--- src/rtl/div_ratio_ctrl.sv ---
// Glitch-safe ratio update controller for a downstream clock divider: holds the
// divider disabled, swaps the ratio, re-enables. Optional ratio-0 rejection under RATIO_CHECK_EN.
module div_ratio_ctrl #(
  parameter int         QUIET_CYCLES = 4,
  parameter logic [7:0] RESET_RATIO  = 8'd1
) (
  input  logic       I_ref_clk,
  input  logic       I_rst_n,
  input  logic       I_en,
  input  logic       I_req_valid,
  input  logic [7:0] I_req_ratio,
  output logic       O_req_ready,
  output logic [7:0] O_div_ratio,
  output logic       O_clk_en,
  output logic       O_upd_done,
  output logic       O_err
);

  typedef enum logic [1:0] {
    IDLE    = 2'd0,
    QUIESCE = 2'd1,
    LOAD    = 2'd2,
    RESUME  = 2'd3
  } state_t;

  localparam logic [3:0] QC_LAST = 4'(QUIET_CYCLES - 1);

  state_t     state_q, state_d;
  logic [3:0] cnt_q, cnt_d;
  logic [7:0] pending_q, pending_d;
  logic [7:0] ratio_q, ratio_d;
  logic       gate_q, gate_d;
  logic       upd_q, upd_d;

  logic accept;
  logic same_ratio;
  logic reject;

  assign accept     = I_req_valid && (state_q == IDLE);
  assign same_ratio = (I_req_ratio == ratio_q);

`ifdef RATIO_CHECK_EN
  logic err_q, err_d;
  assign reject = (I_req_ratio == 8'd0);
`else
  assign reject = 1'b0;
`endif

  // State register
  always_ff @(posedge I_ref_clk or negedge I_rst_n) begin
    if (!I_rst_n) begin
      state_q <= IDLE;
    end else begin
      state_q <= state_d;
    end
  end

  // Next-state logic
  always_comb begin
    state_d = state_q;
    case (state_q)
      IDLE: begin
        if (accept && !reject && !same_ratio) begin
          state_d = I_en ? QUIESCE : LOAD;
        end
      end
      QUIESCE: begin
        if (cnt_q == QC_LAST) begin
          state_d = LOAD;
        end
      end
      LOAD:    state_d = RESUME;
      RESUME:  state_d = IDLE;
      default: state_d = IDLE;
    endcase
  end

  // Output / datapath next values; gate and done are derived from the next
  // state so they line up with the state they describe.
  always_comb begin
    cnt_d     = 4'd0;
    pending_d = pending_q;
    ratio_d   = ratio_q;
    gate_d    = 1'b1;
    upd_d     = 1'b0;

    if (state_q == QUIESCE) begin
      cnt_d = cnt_q + 4'd1;
    end
    if (accept && !reject) begin
      pending_d = I_req_ratio;
    end
    if (state_q == LOAD) begin
      ratio_d = pending_q;
    end
    gate_d = (state_d == IDLE) || (state_d == RESUME);
    upd_d  = (state_d == RESUME) || (accept && !reject && same_ratio);
  end

`ifdef RATIO_CHECK_EN
  always_comb begin
    err_d = accept && reject;
  end
`endif

  always_ff @(posedge I_ref_clk or negedge I_rst_n) begin
    if (!I_rst_n) begin
      cnt_q     <= 4'd0;
      pending_q <= RESET_RATIO;
      ratio_q   <= RESET_RATIO;
      gate_q    <= 1'b1;
      upd_q     <= 1'b0;
    end else begin
      cnt_q     <= cnt_d;
      pending_q <= pending_d;
      ratio_q   <= ratio_d;
      gate_q    <= gate_d;
      upd_q     <= upd_d;
    end
  end

`ifdef RATIO_CHECK_EN
  always_ff @(posedge I_ref_clk or negedge I_rst_n) begin
    if (!I_rst_n) begin
      err_q <= 1'b0;
    end else begin
      err_q <= err_d;
    end
  end
  assign O_err = err_q;
`else
  assign O_err = 1'b0;
`endif

  assign O_req_ready = (state_q == IDLE);
  assign O_div_ratio = ratio_q;
  assign O_clk_en    = I_en && gate_q;
  assign O_upd_done  = upd_q;

  // The ratio may only move while the divider is gated off.
  a_ratio_only_in_load: assert property (
    @(posedge I_ref_clk) disable iff (!I_rst_n)
    (ratio_d != ratio_q) |-> (state_q == LOAD && !gate_q)
  );

endmodule

--- config.mk ---
export PLATFORM = ihp-sg13g2
export DESIGN_NAME = div_ratio_ctrl
export DESIGN_NICKNAME = d
export VERILOG_FILES = /design/src/rtl/div_ratio_ctrl.sv
export SDC_FILE = /design/constraint.sdc
export NUM_CORES = 1
export LEC_CHECK = 0
export BUFFER_PORTS_ARGS = -buffer_cell sg13g2_buf_4
export CAP_MARGIN = 0
export CELL_PAD_IN_SITES_DETAIL_PLACEMENT = 1
export CELL_PAD_IN_SITES_GLOBAL_PLACEMENT = 2
export CORE_MARGIN = 24
export CORE_UTILIZATION = 42
export CTS_BUF_LIST = sg13g2_buf_4
export CTS_CLUSTER_SIZE = 5
export DETAILED_ROUTE_END_ITERATION = 8
export GPL_ROUTABILITY_DRIVEN = 0
export HOLD_SLACK_MARGIN = 0.05
export PLACE_DENSITY_LB_ADDON = 0.1
export SLEW_MARGIN = 15
export SYNTH_ARGS = -nofsm -noshare
export SYNTH_HDL_FRONTEND = slang
export SYNTH_SLANG_ARGS = --single-unit
--- constraint.sdc ---
create_clock -name I_ref_clk -period 1.8 [get_ports I_ref_clk]
set_input_delay 0.36 -clock I_ref_clk [delete_from_list [all_inputs] [get_ports I_ref_clk]]
set_output_delay 0.36 -clock I_ref_clk [all_outputs]
set_load 0.1 [all_outputs]
* After elaboration in Yosys (flattened, before gate mapping)
Index checks and enable logic that the tools add are counted.
Widths: inputs -> output; s select.
** Word-level totals
- Register bits after elaboration :: 24
- Bits of input ports :: 12
** Operators by class
- $add $sub $neg :: 1
- Equality and inequality tests :: 6
- Mux-type cells :: 5
- Reductions and logical operators :: 9
** Operator list (number)
- $eq 8x8->1 :: 1
- $pmux 2 s4 :: 1
- $eq 2x2->1 const B :: 3
- $mux 2 :: 3
- $add 4x1->4 const B :: 1
- $eq 4x2->1 const B :: 1
- $logic_and 1x1->1 :: 4
- $logic_not 2->1 :: 2
- $mux 4 :: 1
- $eq 2x1->1 const B :: 1
- $logic_or 1x1->1 :: 2
- $logic_not 1->1 :: 1

* Depth between registers and ports, before layout
Gate-level depths: netlist (run 1).
- Word-level depth :: 7
- Depth in mapped cells :: 5
- Mapped depth without buffers :: 4

* Least setup slack after synthesis (run 1)
No wires, ideal clock.
- Path type :: in2out
- Start point :: in I_en
- End point :: out O_clk_en
- Arrival time :: 0.996 ns
- Data required time :: 1.440 ns
- Setup slack :: 0.444 ns
- Stages :: 1
- Path buffers :: 0
- Cells stage by stage :: nor2b_1
** On the way
- Word-level cells in the longest chain between the ends :: 1
** RTL lines
- from (decl) :: RTL line 9 : input logic I_en,
- $logic_and 1x1->1 :: RTL line 137 : assign O_clk_en = I_en && gate_q;
- to (decl) :: RTL line 14 : output logic O_clk_en,
Every way passes these cells.

* Worst setup path after layout (run 1)
- Start point :: reg state_q[0]
- End point :: out O_req_ready
** On the way
- Word-level cells in the longest chain between the ends :: 1
** RTL lines
- from (decl) :: RTL line 28 : state_t state_q, state_d;
- from (signal assigned) :: RTL line 54 : state_q <= state_d;
- $logic_not 2->1 :: RTL line 135 : assign O_req_ready = (state_q == IDLE);
- to (decl) :: RTL line 12 : output logic O_req_ready,
Every way passes these cells.

==> run_results.csv, run 1 <==
group,metric,value,unit
critical_path,critPathLaunch,"state_q[0]$_DFF_PN0_",
die,rows,17,
cells_and_area,drive_gt1_frac,0.250,
cts,cts_buffers,5,
cts,holdBufCountCts,0,
die,die_area,0.0133,sq mm
critical_path,critPathKind,"reg -> out",
logic_synthesis,yosys.cell_types.count,22,
cts,root_buffer,"buf_4",
timing,finalCriticalPeriod,1060,ps
power,share_seq_of_total_power,0.523,
power,powerDensity,954,mW/mm^2
critical_path,r2r-start,"state_q[1]$_DFF_PN0_",
critical_path,cp.required,1440,ps
logic_synthesis,synthTopCellsByCount,"dfrbpq_1 (24), mux2_1 (13), xnor2_1 (8), nor2_1 (7), o21ai_1 (6)",
die,taps,0,
grt,grt_pass1_vias,780,
power,switching_share,0.339,
critical_path,worstPathMaxFanout,5,
die,die_y,116,um
detailed_routing,drc_errors,0,
timing,rsz0062_at_grt,"no",
die,ioPinCount,24,
critical_path,ff2ff_setup_slack,740,ps
cts,cts_tree,"built",
cts,cts_sinks,24,
critical_path,reg2reg_depth,4,
timing,drv_fanout,0,
timing,drv_slew,0,
die,core-area,0.00432,sq mm
die,initial_core_util,0.444,
cells_and_area,final_nets,130,
timing,period_share,0.590,
status,outcome,"finished clean",
logic_synthesis,netlist.area_leader.share,0.614,
timing,timing.hold.ws,297,ps
logic_synthesis,yosys_register_bits,24,
min_path,min_path_type,"reg -> reg",
cts,clk_transition_reported_paths,40,ps
logic_synthesis,netlist_top_cells_area,"dfrbpq_1 (61%), mux2_1 (12%), xnor2_1 (6.1%)",
run,drv_cap,0,
cells_and_area,diodes,0,
place,dp_hpwl,2.58,mm
cts,clock_path_buffers,2,
logic_synthesis,yosysMostFrequentCell,"dfrbpq_1",
min_path,hold_path_depth,2,
grt,grt_first_pass_wirelength,5.27,mm
timing,tns,0,ps
power,combPwrFrac,0.382,
critical_path,cp_num_buf_inv,1,
place,port_buffers,22,
detailed_routing,routedWlPerCell,27.7,um
logic_synthesis,seq_area_frac_synth,0.614,
grt,grt_max_degree,9,
detailed_routing,avgViaCountPerCell,6.00,
critical_path,end_kind,"primary output",
cells_and_area,syn_to_final_growth,20.7,%
timing,clock.fmax,941,MHz
critical_path,endpoint,"O_req_ready",
power,ir_worst_vdd,4.67,mV
critical_path,cpLargestDelayFamily,"flip-flops",
timing,finalHoldViolCount,0,
timing,setup_viol,0,
critical_path,path_depth,2,
power,leakage,130,nW
detailed_routing,wl_metal3,1.50,mm
timing,worstMarginPinSlew,257,ps
detailed_routing,wl_metal2,1.71,mm
cts,htreeDepth,2,
grt,grt_util_all_layers,0.0351,
grt,grt_remaining_overflow,0,
logic_synthesis,syn_avg_cell_area,22.0,sq um
cts,cts_repair_resize_count,0,
power,netSwitchingPower,0.747,mW
detailed_routing,first_iter_violations,18,
detailed_routing,ant_nets,0,
detailed_routing,metal4_wirelength,0,um
logic_synthesis,syn_inst,87,
critical_path,worstPathCellList,"nor2_2 -> buf_4",
critical_path,critPathLaunchType,"flip-flop",
detailed_routing,route.vias.total,696,
critical_path,crit_slowest_cell,"dfrbpq_1",
grt,antenna_found_initial,0,
logic_synthesis,ys_warn_count,1,
logic_synthesis,synth_area,0.00192,sq mm
detailed_routing,wl,3.21,mm
critical_path,max_stage_delay,220,ps
critical_path,rr_endpoint,"O_div_ratio[2]$_DFFE_PN0P_",
logic_synthesis,synth_ff_type,"dfrbpq_1",
logic_synthesis,synth_top_area_cell,"dfrbpq_1",
logic_synthesis,syn_nets,99,
detailed_routing,dr.pass1.iters,3,
timing,slew_headroom,0.897,
power,internal_power,1.46,mW
timing,skew,1.71,ps
die,die_x,116,um
power,power_frac_clock,0.094,
cts,worstSkewPairLatency,190,ps
critical_path,critPathArrivalTime,700,ps
cts,cts_setup_buffers,0,
[area by class of cell]
class / instances / area (sq um)
Multi-Input combinational cell: 57 / 691
Timing Repair Buffer: 27 / 356
Tie cell: 1 / 7.26
Sequential cell: 24 / 1180
Clock buffer: 5 / 72.6
Fill cell: 272 / 2000
Inverter: 2 / 10.9
[per-layer routing]
layer	vias to the layer above	share of wire	track usage
Metal5	-	0	0
Metal4	0	0	0
Metal2	324	0.53	0.0837
Metal3	0	0.47	0.0595
Metal1	372	-	-
[cells by family (layout without fill, tap and decap cells)]
group	after synthesis	after routing	share of synthesized area
AND/OR/NAND/NOR	25	25	0.110
AO/OA/AOI/OAI	7	7	0.0341
multiplexers	14	14	0.134
buffers and inverters	5	34	0.0218
flip-flops	24	24	0.614
XOR/XNOR	11	11	0.0833
other	1	1	0.00379
[how the worst min path moves through the flow]
stage | startpoint | to | slack [ps]
floorplan | pending_q[0]$_DFFE_PN1P_ | O_div_ratio[0]$_DFFE_PN1P_ | 260
global placement | cnt_q[0]$_DFF_PN0_ | cnt_q[0]$_DFF_PN0_ | 290
detailed placement | pending_q[0]$_DFFE_PN1P_ | O_div_ratio[0]$_DFFE_PN1P_ | 280
CTS | pending_q[0]$_DFFE_PN1P_ | O_div_ratio[0]$_DFFE_PN1P_ | 300
global route | cnt_q[0]$_DFF_PN0_ | cnt_q[0]$_DFF_PN0_ | 320
finish | pending_q[0]$_DFFE_PN1P_ | O_div_ratio[0]$_DFFE_PN1P_ | 300
[power by group through the flow]
stage          Clock (mW)  Sequential [mW]  Combinational, mW
2_1_floorplan           0             1.42              0.373
3_3_place_gp            0             1.17              0.852
3_5_place_dp            0             1.17              0.852
4_1_cts             0.214             1.16              0.861
5_1_grt             0.235             1.18              0.901
6_report            0.208             1.16              0.844
[sequential cells by signal, indices dropped and copies added (netlist names)]
signal       flops
O_div_ratio      8
pending_q        8
cnt_q            4
state_q          2
O_upd_done       1
gate_q           1
[cell usage in the layout (no fill, tap or decap)]
master	n
buf_4	27
inv_1	2
xnor2_1	8
nand4_1	2
nor2_1	7
tielo	1
nand2_1	5
or2_1	2
dfrbpq_1	24
a22oi_1	1
nor2_2	1
mux2_2	1
nand3_1	1
nand2b_1	2
and2_1	1
o21ai_1	6
nor2b_1	2
mux2_1	13
xor2_1	3
nor3_1	2
buf_1	5
[stage by stage]
stage           util  power, mW  std cells  area, sq um  setup slack [ps]
3_5_place_dp   0.519       2.02        111         2240               684
6_report       0.536       2.21        116         2310               738
5_1_grt        0.536       2.31        116         2310               649
4_1_cts        0.536       2.23        116         2310               689
3_3_place_gp   0.519       2.02        111         2240               677
2_1_floorplan      -       1.79         87         1920               444
[tightest hold or removal path: stages (launching register included)]
cell and delay [ps]:
dfrbpq_1 190, nand2_1 40, o21ai_1 40
(Power assumes the default switching activity.)
==> inputs of run 2 (changes only) <==
--- a/config.mk
+++ b/config.mk
@@ -10,7 +10,7 @@
 export CELL_PAD_IN_SITES_DETAIL_PLACEMENT = 1
 export CELL_PAD_IN_SITES_GLOBAL_PLACEMENT = 2
 export CORE_MARGIN = 24
-export CORE_UTILIZATION = 42
+export CORE_UTILIZATION = 39
 export CTS_BUF_LIST = sg13g2_buf_4
 export CTS_CLUSTER_SIZE = 5
 export DETAILED_ROUTE_END_ITERATION = 8
==> constraint.sdc (replaced) <==
create_clock -name I_ref_clk -period 1 [get_ports I_ref_clk]
set_input_delay 0.2 -clock I_ref_clk [delete_from_list [all_inputs] [get_ports I_ref_clk]]
set_output_delay 0.2 -clock I_ref_clk [all_outputs]
set_load 0.1 [all_outputs]
==> run 2 against run 1 <==
  * Critical path depth increased by 2
  * Wire length increased by 1.3%
  * Combinational power increased by 82%
  * Clock skew about the same
  * Clock power increased by 84%
  * Non-clock buffer count increased by 3
  * Die area increased by 4.5%
==> run_results.csv, run 2 (synthesis results as in run 1) <==
group,metric,value,unit
status,outcome,"finished clean",
timing,drv_fanout,0,
cts,clock_path_buffers,2,
cells_and_area,seq_area,0.00119,sq mm
grt,grt_pass1_vias,783,
cells_and_area,final_nets,133,
critical_path,crit_slowest_cell,"nand4_1",
run,drv_cap,0,
power,powerDensity,1710,mW/mm^2
timing,finalCriticalPeriod,909,ps
critical_path,max_stage_delay,230,ps
detailed_routing,dr.pass1.iters,4,
grt,grt_remaining_overflow,0,
cells_and_area,diodes,0,
grt,grt_max_degree,9,
timing,skew,1.79,ps
cells_and_area,fin_util,0.526,
cells_and_area,drive_gt1_frac,0.353,
detailed_routing,ant_nets,0,
cts,root_buffer,"buf_4",
detailed_routing,route.vias.total,676,
cts,htreeDepth,2,
critical_path,critPathLaunchType,"flip-flop",
critical_path,reg2reg_depth,4,
critical_path,worstPathCellList,"xor2_1 -> nand4_1 -> nor2_1 -> o21ai_1",
die,die_area,0.0139,sq mm
timing,worstMarginPinSlew,227,ps
die,initial_core_util,0.425,
cts,clk_transition_reported_paths,40,ps
die,taps,0,
cts,cts_setup_buffers,0,
timing,setup_viol,0,
power,combPwrFrac,0.381,
timing,drv_slew,0,
timing,slew_headroom,0.909,
detailed_routing,first_iter_violations,47,
cts,cts_sinks,24,
cts,cts_tree,"built",
critical_path,end_kind,"flip-flop",
timing,rsz0062_at_grt,"no",
die,die_x,118,um
critical_path,cp.required,1070,ps
die,ioPinCount,24,
cells_and_area,layout_commonest_cell,"buf_4",
cells_and_area,final_cells,119,
critical_path,critPathArrivalTime,980,ps
detailed_routing,routedWlPerCell,27.3,um
cts,cts_repair_resize_count,0,
grt,antenna_found_initial,0,
place,dp_hpwl,2.61,mm
cts,worstSkewPairLatency,190,ps
cts,holdBufCountCts,0,
grt,metal2_usage,0.0930,
place,place_inst,114,
grt,use_metal4,0,
power,leakage,138,nW
timing,clock.fmax,1100,MHz
power,switching_share,0.338,
grt,metal3_usage,0.0553,
die,core-area,0.00450,sq mm
critical_path,critPathKind,"reg -> reg",
place,port_buffers,22,
cells_and_area,final_cell_mix,"buf_4 (27), dfrbpq_1 (16), mux2_1 (13)",
timing,timing.hold.ws,170,ps
cells_and_area,syn_to_final_growth,23.6,%
grt,grt_util_all_layers,0.0360,
detailed_routing,wl,3.25,mm
cts,cts_buffers,5,
grt,grt_busiest_layer,"Metal2",
power,share_seq_of_total_power,0.524,
critical_path,worstPathMaxFanout,3,
die,rows,17,
timing,period_share,0.909,
power,power_frac_clock,0.095,
grt,grt_first_pass_wirelength,5.18,mm
cells_and_area,n_fill_cell,294,
detailed_routing,drc_errors,0,
min_path,min_path_type,"in -> reg",
min_path,hold_path_depth,2,
timing,finalHoldViolCount,0,
cells_and_area,multi_input_area,706,sq um
power,ir_worst_vdd,7.85,mV
detailed_routing,avgViaCountPerCell,5.68,
die,die_y,118,um
power,internal_power,2.67,mW
power,netSwitchingPower,1.37,mW
-- run 2: cell count changes in the layout (fill, tap and decap cells not counted), sizes merged --
cell | previous run | this run
buf | 32 | 35
-- run 2: power by group through the flow --
stage	clock, mW	combinational (mW)	sequential (mW)
floorplan	0	0.687	2.58
CTS	0.400	1.56	2.13
detailed placement	0	1.55	2.14
global placement	0	1.55	2.13
finish	0.382	1.54	2.12
global route	0.442	1.64	2.16
-- run 2: final timing paths --
check,start,endpoint,slack (ps)
setup / recovery,O_div_ratio[0]$_DFFE_PN1P_,gate_q$_DFF_PN1_,90
hold / removal,I_req_ratio[0],pending_q[0]$_DFFE_PN1P_,170
min in group asynchronous,I_rst_n,O_div_ratio[6]$_DFFE_PN0P_,200
max in group asynchronous,I_rst_n,pending_q[1]$_DFFE_PN0P_,510
setup reg to reg,O_div_ratio[0]$_DFFE_PN1P_,gate_q$_DFF_PN1_,90
hold reg to reg,pending_q[0]$_DFFE_PN1P_,O_div_ratio[0]$_DFFE_PN1P_,290
-- run 2: through the flow --
step | area (sq um) | setup TNS (ps) | power [mW] | setup slack [ps]
final | 2370 | 0 | 4.04 | 91.0
after global routing | 2370 | 0 | 4.24 | 23.8
after CTS | 2370 | 0 | 4.09 | 85.6
after detailed placement | 2300 | 0 | 3.70 | 27.0
after global placement | 2300 | 0 | 3.68 | 28.2
after floorplan | 1950 | -155 | 3.27 | -33.4
-- run 2: worst max-delay path, delay by kind of cell, from the launching register on --
family / cells / cell delay, ps
AO/OA/AOI/OAI: 1 / 100
XOR/XNOR: 1 / 110
flip-flops: 1 / 200
AND/OR/NAND/NOR: 2 / 390
-- run 2: final cells by class --
cell class | instances | share of cell area
inverters | 2 | 0.00460
tie cells | 1 | 0.00307
flip-flops and latches | 24 | 0.503
clock buffers | 5 | 0.0307
multi-input cells | 57 | 0.298
repair buffers | 30 | 0.161
-- run 2: metal layers --
| layer | share of wire | routed length, um |
|---|---|---|
| Metal4 | 0.0028 | 9 |
| Metal5 | 0 | 0 |
| Metal2 | 0.55 | 1780 |
| Metal3 | 0.45 | 1460 |
